File: config.mk
export PLATFORM = ihp-sg13g2
export DESIGN_NAME = cdb_result_buffer
export DESIGN_NICKNAME = d
export VERILOG_FILES = /design/src/rtl/cdb_result_buffer_pkg.sv /design/src/rtl/cdb_result_buffer.sv
export SDC_FILE = /design/constraint.sdc
export NUM_CORES = 1
export LEC_CHECK = 0
export CORE_MARGIN = 20
export CORE_UTILIZATION = 62
export DETAILED_ROUTE_END_ITERATION = 10
export DONT_BUFFER_PORTS = 1
export PLACE_DENSITY_LB_ADDON = 0.05
export SYNTH_ARGS = -nofsm -noshare
export SYNTH_HDL_FRONTEND = slang
export SYNTH_SLANG_ARGS = --single-unit
File: constraint.sdc
create_clock -name i_clock -period 1.55 [get_ports i_clock]
set_input_delay 0.31 -clock i_clock [delete_from_list [all_inputs] [get_ports i_clock]]
set_output_delay 0.31 -clock i_clock [all_outputs]
set_load 0.02 [all_outputs]
File: src/rtl/cdb_result_buffer_pkg.sv
// Shared types and constants for the CDB result staging buffer.
package cdb_result_buffer_pkg;

    localparam int unsigned CDB_XLEN  = 32;
    localparam int unsigned CDB_RRN_W = 6;
    localparam int unsigned CDB_ARN_W = 5;

    // One finished result as broadcast on the common data bus.
    typedef struct packed {
        logic [CDB_XLEN-1:0]  data;
        logic [CDB_RRN_W-1:0] rrn;
        logic [CDB_ARN_W-1:0] arn;
        logic                 jmp;
        logic                 err;
    } cdb_entry_t;

endpackage : cdb_result_buffer_pkg

File: src/rtl/cdb_result_buffer.sv
// Per-unit result staging FIFO in front of the CDB arbiter.
//
// - Holds finished results in order and requests the bus while it has any.
// - Drives the head entry onto the OR-merged CDB in cycles where the grant is high.
// - The result width is fixed by CDB_XLEN in the package.
// - Optional feature, enabled by defining CDB_BYPASS_EN: when the buffer is empty,
//   an incoming result may be sent straight to the bus in the same cycle.
module cdb_result_buffer
    import cdb_result_buffer_pkg::*;
#(
    parameter int unsigned DEPTH = 4
) (
    input  logic                         i_clock,
    input  logic                         i_reset_n,
    input  logic                         i_flush,
    input  logic                         i_valid,
    input  cdb_entry_t                   i_entry,
    output logic                         o_ready,
    output logic                         o_get_bus,
    input  logic                         i_bus_granted,
    output logic                         o_cdb_valid,
    output cdb_entry_t                   o_cdb_entry,
    output logic [$clog2(DEPTH+1)-1:0]   o_count
);

    localparam int unsigned PW = $clog2(DEPTH);
    localparam int unsigned CW = $clog2(DEPTH + 1);

    cdb_entry_t     mem [DEPTH];
    logic [PW-1:0]  head;
    logic [PW-1:0]  tail;
    logic [CW-1:0]  count;

    logic           empty;
    logic           ready_c;
    logic           byp_req;
    logic           byp_hit;
    logic           pop;
    logic           push;

    // Handshake decode; ready never looks at the grant, so the grant has no path to ready.
    always_comb begin
        empty   = (count == '0);
        ready_c = (count != CW'(DEPTH)) & ~i_flush & i_reset_n;
`ifdef CDB_BYPASS_EN
        byp_req = empty & i_valid & ready_c;
`else
        byp_req = 1'b0;
`endif
        byp_hit = byp_req & i_bus_granted;
        pop     = ~empty & ~i_flush & i_bus_granted;
        push    = i_valid & ready_c & ~byp_hit;
    end

    // Bus-side outputs; the entry is zero unless this unit owns the bus.
    always_comb begin
        o_ready     = ready_c;
        o_get_bus   = (~empty & ~i_flush) | byp_req;
        o_cdb_valid = pop | byp_hit;
        o_cdb_entry = '0;
        if (pop) begin
            o_cdb_entry = mem[head];
        end else if (byp_hit) begin
            o_cdb_entry = i_entry;
        end
        o_count     = count;
    end

    // Pointer and occupancy update; flush squashes everything held.
    always_ff @(posedge i_clock or negedge i_reset_n) begin
        if (!i_reset_n) begin
            head  <= '0;
            tail  <= '0;
            count <= '0;
        end else if (i_flush) begin
            head  <= '0;
            tail  <= '0;
            count <= '0;
        end else begin
            if (push) begin
                tail <= tail + PW'(1);
            end
            if (pop) begin
                head <= head + PW'(1);
            end
            if (push && !pop) begin
                count <= count + CW'(1);
            end else if (pop && !push) begin
                count <= count - CW'(1);
            end
        end
    end

    // Storage write; contents are don't-care after reset, so no reset here.
    always_ff @(posedge i_clock) begin
        if (push) begin
            mem[tail] <= i_entry;
        end
    end

endmodule : cdb_result_buffer

File: ihp-sg13g2_excerpts/config.mk
# Some lines of ihp-sg13g2/config.mk
# A value set with ?= is a default, which the design's own settings replace.
export DONT_USE_CELLS += \
sg13g2_lgcp_1 \
sg13g2_sighold \
sg13g2_slgcp_1 \
sg13g2_dfrbp_2
export CORE_MARGIN ?= 17.5
export PLACE_DENSITY ?= 0.65
export MIN_ROUTING_LAYER    ?= Metal2
export MAX_ROUTING_LAYER    ?= Metal5
File: ihp-sg13g2_excerpts/tech.lef
# Some lines of ihp-sg13g2/lef/sg13g2_tech.lef
LAYER Metal1
  TYPE ROUTING ;
  DIRECTION HORIZONTAL ;
  PITCH 0.42 ;
  WIDTH 0.16 ;
END Metal1
LAYER Metal2
  TYPE ROUTING ;
  DIRECTION VERTICAL ;
  PITCH 0.48 ;
  WIDTH 0.20 ;
END Metal2
LAYER Metal3
  TYPE ROUTING ;
  DIRECTION HORIZONTAL ;
  PITCH 0.42 ;
  WIDTH 0.20 ;
END Metal3
LAYER Metal4
  TYPE ROUTING ;
  DIRECTION VERTICAL ;
  PITCH 0.48 ;
  WIDTH 0.20 ;
END Metal4
LAYER Metal5
  TYPE ROUTING ;
  DIRECTION HORIZONTAL ;
  PITCH 0.42 ;
  WIDTH 0.20 ;
END Metal5
# Some lines of ihp-sg13g2/lef/sg13g2_stdcell.lef
SITE CoreSite
  CLASS CORE ;
  SIZE 0.48 BY 3.78 ;
END CoreSite
File: ihp-sg13g2_excerpts/setRC.tcl
# Some lines of ihp-sg13g2/setRC.tcl
# kohm/um and pF/um, for estimates until the routed wires are extracted.
set_layer_rc -layer Metal2 -resistance 2.53519E-03 -capacitance 1.69121E-04
set_layer_rc -layer Metal3 -resistance 1.54329E-03 -capacitance 1.82832E-04
set_layer_rc -layer Metal4 -resistance 6.31424E-04 -capacitance 1.66454E-04
set_layer_rc -layer Metal5 -resistance 6.84051E-04 -capacitance 8.57431E-05
set_wire_rc -signal -resistance 2.07259E-03 -capacitance 1.73072E-04
set_wire_rc -clock -resistance 2.48603E-03 -capacitance 1.44812E-04
File: ihp-sg13g2_excerpts/cells.lib
/* Excerpt of the cell library that the flow read, with its values unchanged. Cells: for some kinds
   of gate, the type with the most total area after synthesis (run 1). It also covers part of the
   worst setup path after layout (run 1). Delay tables are given for some arcs of that path. The
   other tables are samples, cut to their first index points. Other cells, attributes and tables are
   omitted. */
/* ihp-sg13g2/lib/sg13g2_stdcell_typ_1p20V_25C.lib */
library (sg13g2_stdcell_typ_1p20V_25C) {
  delay_model : table_lookup;
  capacitive_load_unit (1,pf);
  leakage_power_unit : "1pW";
  time_unit : "1ns";
  voltage_unit : "1V";
  nom_temperature : 25;
  nom_voltage : 1.2;
  operating_conditions (sg13g2_stdcell_typ_1p20V_25C) {
    process : 1;
    temperature : 25;
    voltage : 1.2;
  }
  power_lut_template (POWER_7x7ds1) {
    variable_1 : input_transition_time;
    variable_2 : total_output_net_capacitance;
  }
  lu_table_template (TIMING_DELAY_7x7ds1) {
    variable_1 : input_net_transition;
    variable_2 : total_output_net_capacitance;
  }
  power_lut_template (passive_POWER_7x1ds1) {
    variable_1 : input_transition_time;
  }
  cell (sg13g2_buf_16) {
    area : 45.36;
    cell_leakage_power : 1385.39;
    pin (X) {
      direction : "output";
      function : "A";
    }
    pin (A) {
      direction : "input";
      capacitance : 0.0170499;
    }
  }
  cell (sg13g2_buf_2) {
    area : 9.072;
    pin (X) {
      direction : "output";
      function : "A";
      timing () {
        related_pin : "A";
        timing_sense : positive_unate;
        timing_type : combinational;
        cell_fall (TIMING_DELAY_7x7ds1) {
          index_1 ("0.0186, 0.0966, 0.174, 0.3294, 0.6408, 1.263, 2.5074");
          index_2 ("0.001, 0.0468, 0.078, 0.1296, 0.216, 0.36, 0.6");
          values ( \
            "0.0610477, 0.122568, 0.157706, 0.215185, 0.311077, 0.470558, 0.736255", \
            "0.0973287, 0.160149, 0.195372, 0.252816, 0.348678, 0.508213, 0.773823", \
            "0.121182, 0.185907, 0.221283, 0.278717, 0.374545, 0.533945, 0.799671", \
            "0.154834, 0.224317, 0.259635, 0.317004, 0.4127, 0.572011, 0.837483", \
            "0.200369, 0.278554, 0.314848, 0.371552, 0.466412, 0.625818, 0.890958", \
            "0.25536, 0.348347, 0.386094, 0.442896, 0.537948, 0.696205, 0.961124", \
            "0.323575, 0.436744, 0.478766, 0.539276, 0.635419, 0.794093, 1.05872" \
          );
        }
      }
    }
    pin (A) {
      direction : "input";
      capacitance : 0.00261926;
    }
  }
  cell (sg13g2_dfrbpq_1) {
    area : 48.9888;
    cell_leakage_power : 510.516;
    pin (Q) {
      direction : "output";
      function : "IQ";
    }
    pin (CLK) {
      direction : "input";
      capacitance : 0.00276968;
      internal_power () {
        rise_power (passive_POWER_7x1ds1) {
          index_1 ("0.0186, 0.0966");
          values ( \
            "0.0110468, 0.0106605" \
          );
        }
      }
    }
    pin (D) {
      direction : "input";
      capacitance : 0.00141962;
    }
    pin (RESET_B) {
      direction : "input";
      capacitance : 0.00508666;
    }
    ff (IQ,IQN) {
      clear : "RESET_B'";
      clocked_on : "CLK";
      next_state : "D";
    }
  }
  cell (sg13g2_mux2_1) {
    area : 18.144;
    cell_leakage_power : 246.339;
    pin (X) {
      direction : "output";
      function : "(!S*A0)+(S*A1)";
      internal_power () {
        related_pin : "S";
        rise_power (POWER_7x7ds1) {
          index_1 ("0.0186, 0.0966");
          index_2 ("0.001, 0.0234, 0.039");
          values ( \
            "0.00907677, 0.00945737, 0.00948487", \
            "0.00898543, 0.00934673, 0.00940513" \
          );
        }
      }
    }
    pin (A0) {
      direction : "input";
      capacitance : 0.00278055;
    }
    pin (A1) {
      direction : "input";
      capacitance : 0.00288461;
    }
    pin (S) {
      direction : "input";
      capacitance : 0.00505031;
    }
  }
  cell (sg13g2_nor2b_1) {
    area : 9.072;
    pin (Y) {
      direction : "output";
      function : "!(A+!B_N)";
      timing () {
        related_pin : "A";
        timing_sense : negative_unate;
        timing_type : combinational;
        cell_rise (TIMING_DELAY_7x7ds1) {
          index_1 ("0.0186, 0.0966, 0.174, 0.3294, 0.6408, 1.263, 2.5074");
          index_2 ("0.001, 0.0234, 0.039, 0.0648, 0.108, 0.18, 0.3");
          values ( \
            "0.035322, 0.168088, 0.258256, 0.406608, 0.655046, 1.06863, 1.75833", \
            "0.0582541, 0.20336, 0.293643, 0.442558, 0.691437, 1.1055, 1.79641", \
            "0.0706163, 0.236802, 0.328509, 0.477004, 0.725775, 1.13966, 1.83025", \
            "0.0874777, 0.29499, 0.396034, 0.549591, 0.798989, 1.21307, 1.90281", \
            "0.110197, 0.382883, 0.507566, 0.682776, 0.945476, 1.363, 2.05223", \
            "0.139934, 0.503086, 0.664438, 0.88547, 1.19399, 1.64713, 2.34657", \
            "0.178388, 0.659803, 0.878622, 1.17002, 1.56731, 2.11396, 2.89765" \
          );
        }
      }
    }
    pin (A) {
      direction : "input";
      capacitance : 0.00292348;
    }
    pin (B_N) {
      direction : "input";
      capacitance : 0.00226593;
    }
  }
}
* The excerpt's cells in the synthesized netlist (run 1)
Instances and area:
- dfrbpq_1 | number 187, area of all instances 9160.9 um^2
- mux2_1 | number 181, area of all instances 3284.1 um^2
- buf_16 | number 12, area of all instances 544.3 um^2
- nor2b_1 | number 47, area of all instances 426.4 um^2
- buf_2 | number 8, area of all instances 72.6 um^2
- types not in the excerpt (24) | number 106, area of all instances 2431.3 um^2
- all cells | number 541, area of all instances 15919.5 um^2

* Worst setup path after layout (run 1), arc by arc
With extracted wires. A load is pins plus wire; the timer also models wire resistance, so a delay can differ from the table's value at that load.
Start of the path: path kind register to output, clock arrival at the launching flip-flop 0.3743 ns
Arcs:
- dfrbpq_2 | arc CLK to Q, edges rise to rise, wire delay to the input 0.0000 ns, input transition 0.0275 ns, fanout 3, load 0.0144 pF, arc delay 0.1927 ns
- or3_1 | arc C to X, edges rise to rise, wire delay to the input 0.0001 ns, input transition 0.0425 ns, fanout 2, load 0.0083 pF, arc delay 0.0891 ns
- nand3b_1 | arc C to Y, edges rise to fall, wire delay to the input 0.0001 ns, input transition 0.0443 ns, fanout 1, load 0.0055 pF, arc delay 0.0959 ns
- buf_4 | arc A to X, edges fall to fall, wire delay to the input 0.0001 ns, input transition 0.0710 ns, fanout 3, load 0.0436 pF, arc delay 0.1169 ns
- buf_8 | arc A to X, edges fall to fall, wire delay to the input 0.0009 ns, input transition 0.0477 ns, fanout 8, load 0.0594 pF, arc delay 0.0964 ns
- buf_2 | arc A to X, edges fall to fall, wire delay to the input 0.0026 ns, input transition 0.0377 ns, fanout 2, load 0.0101 pF, arc delay 0.0822 ns
- nor2b_1 | arc A to Y, edges fall to rise, wire delay to the input 0.0001 ns, input transition 0.0285 ns, fanout 1, load 0.0052 pF, arc delay 0.0632 ns
- buf_2 | arc A to X, edges rise to rise, wire delay to the input 0.0000 ns, input transition 0.0607 ns, fanout 1, load 0.0233 pF, arc delay 0.1105 ns
End of the path: arrival time 1.2255 ns, data required time 1.2400 ns, path slack 0.0145 ns

==> results of run 1 <==
==> path summary, 6_finish.rpt <==
path / slack [ns] / startpoint / to
hold reg to reg: 0.31 / mem[1][22] / mem[1][22]
hold / removal: 0.03 / i_reset_n / o_count[2]
setup / recovery: 0.01 / o_count[0] / o_cdb_entry[9]
setup reg to reg: 0.10 / o_count[1] / mem[1][31]
min in group i_clock: 0.06 / i_entry[12] / mem[1][12]
max in group asynchronous: 1.50 / i_reset_n / tail[0]
==> routing by layer <==
metal	global-route usage, %	vias to the layer above	wire length (um)
Metal1	-	2604	-
Metal2	22.7	2229	14600
Metal5	0	-	0
Metal3	13.6	64	11300
Metal4	0.268	0	402
==> through the flow <==
stage	area, um2	power (mW)	utilization, %	setup TNS, ns	setup slack, ns
after detailed placement	17400	8.49	70.2	0	0.125
after CTS	19300	13.1	77.9	-0.0267	-0.00747
final	19600	13.1	79.1	0	0.0145
after global placement	17400	8.45	70.2	0	0.133
after floorplan	17200	8.30	-	0	0.265
after global routing	19600	13.5	79.1	-1.40	-0.0897
==> power breakdown <==
| group | internal [mW] | switching (mW) |
|---|---|---|
| logic | 0.767 | 0.296 |
| registers | 7.29 | 0.203 |
| clock network | 3.07 | 1.48 |
==> worst max-delay path: stages (launching register included) <==
cell and delay, ns:
dfrbpq_2 0.19, or3_1 0.09, nand3b_1 0.10, buf_4 0.12, buf_8 0.10, buf_2 0.08, nor2b_1 0.06, buf_2 0.11
==> registers in the layout, summed over array words and instances (netlist names) <==
signal	count
head	2
tail	2
o_count	3
mem	180
==> cell usage in the layout (no fill, tap or decap), drive strengths merged <==
cell	Yosys	routed
nor2	6	6
a221oi	1	1
dlygate4sd3	0	1
nor4	2	2
a21oi	5	5
nand3	3	3
nand3b	3	3
xnor2	1	1
tiehi	1	180
a21o	1	1
nor2b	47	47
xor2	2	2
nand2b	2	2
and4	1	1
or3	1	1
dfrbpq	187	187
mux4	45	45
nor3	3	3
buf	41	160
o21ai	2	2
nand2	3	3
inv	3	8
mux2	181	181
==> final cells by class <==
type / instances / area (um2)
clock buffers: 49 / 1500
clock inverters: 5 / 27.2
fillers: 857 / 5190
inverters: 3 / 16.3
multi-input cells: 309 / 5880
flip-flops and latches: 187 / 9170
tie cells: 180 / 1310
repair buffers: 112 / 1680
==> repair_timing <==
action / 4_1_cts / 5_1_grt
pin swaps: 2 / 1
resized for setup: 56 / 26
cloned: 0 / 0
endpoints found under the setup margin: 46 / 34
hold endpoints to repair: 6 / 0
hold buffers: 1 / 0
setup buffers: 3 / 6
==> logic make-up (layout without fill, tap and decap cells) <==
group,after synthesis,count (layout),share of synthesized area (%)
AO/OA/AOI/OAI,9,9,0.604
other,1,180,0.0456
XOR/XNOR,3,3,0.274
flip-flops,187,187,57.5
AND/OR/NAND/NOR,71,71,4.16
multiplexers,226,226,31.4
buffers and inverters,44,169,5.97
==> results.toml, run 1 <==
[global_route]
grt_pass1_wl_um = 40100
grt_pass1_vias = 5525
grt_usage_pct = 8.89
antenna_found_initial = 0
grt_max_degree = 17
grt_overflow = 0

[synthesis]
synth_common_cells = "187 x dfrbpq_1, 181 x mux2_1, 47 x nor2b_1"
avgSynthCellArea_um2 = 29.4
netlist_instances = 541
synth_top_area_share_pct = 57.5
ys_top_cells_by_area = "dfrbpq_1 58%, mux2_1 21%, mux4_1 11%"
yosys_warnings = 1
synth_cell_types = 29
syn_area_um2 = 15900
ys_seq_area_share_pct = 57.5
ys_ff_latch = 187
yosysTopAreaCell = "dfrbpq_1"
synth_flop_cell = "dfrbpq_1"
synth_most_common_cell = "dfrbpq_1"

[power]
max-vdd-ir-drop_v = 0.00987
p_leak_nw = 500
p_per_area_nw_per_um2 = 669

[worst_setup_path]
reg2regPathDepth = 7
cp.required_ns = 1.24
cp.arrival_ns = 1.23
path_max_fanout = 8
start_kind = "flip-flop"
endpoint_kind = "output port"
crit_type = "reg2out"

[sta]
slew_viol_final = 0
fin_crit_ns = 1.54
relSlewSlack_pct = 90.1
drv_fanout = 1
clock.fmax_ghz = 0.651
setup_viol = 0
finalHoldViolCount = 0
skew_ns = 0.00612
worst_pin_slew_ns = 0.248
grt_setup_unrepaired = "yes"
holdWs_ns = 0.0304
finalCritPeriodShare_pct = 99.1

[cells_and_area]
syn_to_final_growth_pct = 23.0
fin_nets = 892
stdcell_count = 845
drive_above_1_share_pct = 19.3
n_antenna_cell = 0

[clocking]
worstSkewPairLatency_ns = 0.37
cts_tree = "done"
cts_sinks = 187
cts-root-buf = "buf_8"
cts.clk_slew.worst_paths_ns = 0.03
cts_buffers = 49
clockBufferDepth = 3
htree_levels = 5

[route]
avgRoutedWirePerCell_um = 31.1
vias = 4897
vias_per_cell = 5.80
initialDrtViolationCount = 229
ant_nets = 0
drc = 0
routed_wl_um = 26300
dr.pass1.iters = 4

[floorplan]
fp.dieArea_um2 = 40100
die_width_um = 200
pin_count = 101
die_y_um = 200
tapCellCount = 0
num_rows = 41
core_um2 = 24800
initial_core_util_pct = 64.3

[outcome]
outcome = "finished with violations"
violations = "fanout limit"

[placement]
port_buffers = 0
gp_congestion = 0.509
dp_hpwl_um = 19500
dp.cells = 781

[min_path]
hp-class = "in2async"

[run]
cap_viol_max_count = 0
(Power assumes the default switching activity.)
==> run 2, diff against run 1 <==
--- a/config.mk
+++ b/config.mk
@@ -9,7 +9,7 @@
 export CORE_UTILIZATION = 62
 export DETAILED_ROUTE_END_ITERATION = 10
 export DONT_BUFFER_PORTS = 1
-export PLACE_DENSITY_LB_ADDON = 0.05
+export PLACE_DENSITY = 0.82
 export SYNTH_ARGS = -nofsm -noshare
 export SYNTH_HDL_FRONTEND = slang
 export SYNTH_SLANG_ARGS = --single-unit
==> results.toml, run 2 (synthesis results as in run 1) <==
[worst_setup_path]
endpoint_kind = "output port"
cp.required_ns = 1.24
r2r_slack_ns = 0.11
reg2regPathDepth = 8
cp.arrival_ns = 1.26
path_max_fanout = 7
r2r_start = "o_count[1]"
start_kind = "flip-flop"
crit_type = "reg2out"
timing.rr.end = "mem[2][23]"

[sta]
postLayoutSetupSlackWorst_ns = -0.0207
tns_ns = -0.0646
worst_pin_slew_ns = 0.267
relSlewSlack_pct = 89.3
grt_setup_unrepaired = "yes"
setup_viol = 6
finalHoldViolCount = 0
finalCritPeriodShare_pct = 101
slew_viol_final = 0
holdWs_ns = 0.0341
clock.fmax_ghz = 0.637
fin_crit_ns = 1.57
drv_fanout = 1
skew_ns = 0.00557

[cells_and_area]
stdcell_area_um2 = 20000
stdcell_count = 855
syn_to_final_growth_pct = 25.4
largest_register_ffs = 180
n_antenna_cell = 0
fin_nets = 902
final_cell_mix = "184 x dfrbpq_1, 181 x mux2_1, 180 x tiehi"
utilization_pct = 80.6
regArea_um2 = 9170
drive_above_1_share_pct = 21.2
regMostFlops = "mem"
fillCellCount = 800
mostFrequentLayoutCell = "dfrbpq_1"
multi_input_area_um2 = 5910

[route]
wl_metal3_um = 11600
dr.pass1.iters = 4
vias = 5035
dr_wl_metal4_um = 257
initialDrtViolationCount = 221
drc = 0
vias_per_cell = 5.89
routed_wl_um = 27800
ant_nets = 0
top_layer = "Metal4"
metal2_length_um = 15900
avgRoutedWirePerCell_um = 32.5

[global_route]
grt_max_degree = 17
grt_pass1_vias = 5631
grt_pass1_wl_um = 41700
antenna_found_initial = 0
grt_overflow = 0
grt_usage_pct = 9.23

[clocking]
cts_buffers = 49
cts.clk_slew.worst_paths_ns = 0.03
clockBufferDepth = 3
htree_levels = 5
cts_sinks = 187
worstSkewPairLatency_ns = 0.37
cts-root-buf = "buf_8"
cts_tree = "done"

[power]
power_mw = 13.2
max-vdd-ir-drop_v = 0.00675
p_per_area_nw_per_um2 = 661
p_leak_nw = 493

[run]
cap_viol_max_count = 0

[placement]
dp_hpwl_um = 19800
postPlaceCellArea_um2 = 17300
dpl_worst_slack_ns = 0.0362
dp.cells = 781
port_buffers = 0
gp_congestion = 0.509

[floorplan]
die_y_um = 200
initial_core_util_pct = 64.3
num_rows = 41
pin_count = 101
tapCellCount = 0
core_um2 = 24800
die_width_um = 200
fp.dieArea_um2 = 40100

[outcome]
violations = "fanout limit, setup timing"
outcome = "finished with violations"

[min_path]
hp-class = "in2async"
run 2: changes by cell type in the layout (fill, tap and decap cells not counted), sizes merged:
cell  delta
buf     +10
run 2: how the worst max path moves through the flow:
stage,from,end,slack (ns),cells past startpoint
3_5_place_dp,i_flush,mem[3][3],0.04,6
6_report,head[0],o_cdb_entry[4],-0.02,5
2_1_floorplan,o_count[0],o_cdb_entry[10],0.27,6
3_3_place_gp,i_flush,mem[2][26],0.09,6
4_1_cts,head[0],o_cdb_entry[40],-0.07,4
5_1_grt,head[0],o_cdb_entry[20],-0.09,5
run 2: report_power, final:
| group | switching, mW | internal, mW | total (mW) |
|---|---|---|---|
| logic | 0.315 | 0.811 | 1.13 |
| clock network | 1.50 | 3.07 | 4.57 |
| registers | 0.213 | 7.28 | 7.50 |
run 2: layout make-up:
cell class | instances | area share [%]
clock inverter | 5 | 0.136
timing repair buffer | 122 | 10.2
sequential | 187 | 45.9
multi-input combinational | 309 | 29.6
inverter | 3 | 0.0909
tie | 180 | 6.54
clock buffer | 49 | 7.53
run 2: critical path: stages (launching register included):
cell and delay, ns:
dfrbpq_2 0.24, buf_2 0.10, buf_8 0.09, mux4_1 0.20, nor2b_2 0.15, buf_8 0.11
run 2: what timing repair did:
item,CTS,global route
setup buffers,6,13
gates resized for setup,51,65
pin swaps,2,0
hold endpoints to repair,6,0
hold buffers,1,0
setup endpoints to repair,46,50
run 2: metal layers:
metal   vias to the layer above  global-route usage, %
Metal2                     2363                   24.1
Metal5                        -                      0
Metal1                     2621                      -
Metal3                       51                   13.9
Metal4                        0                      0
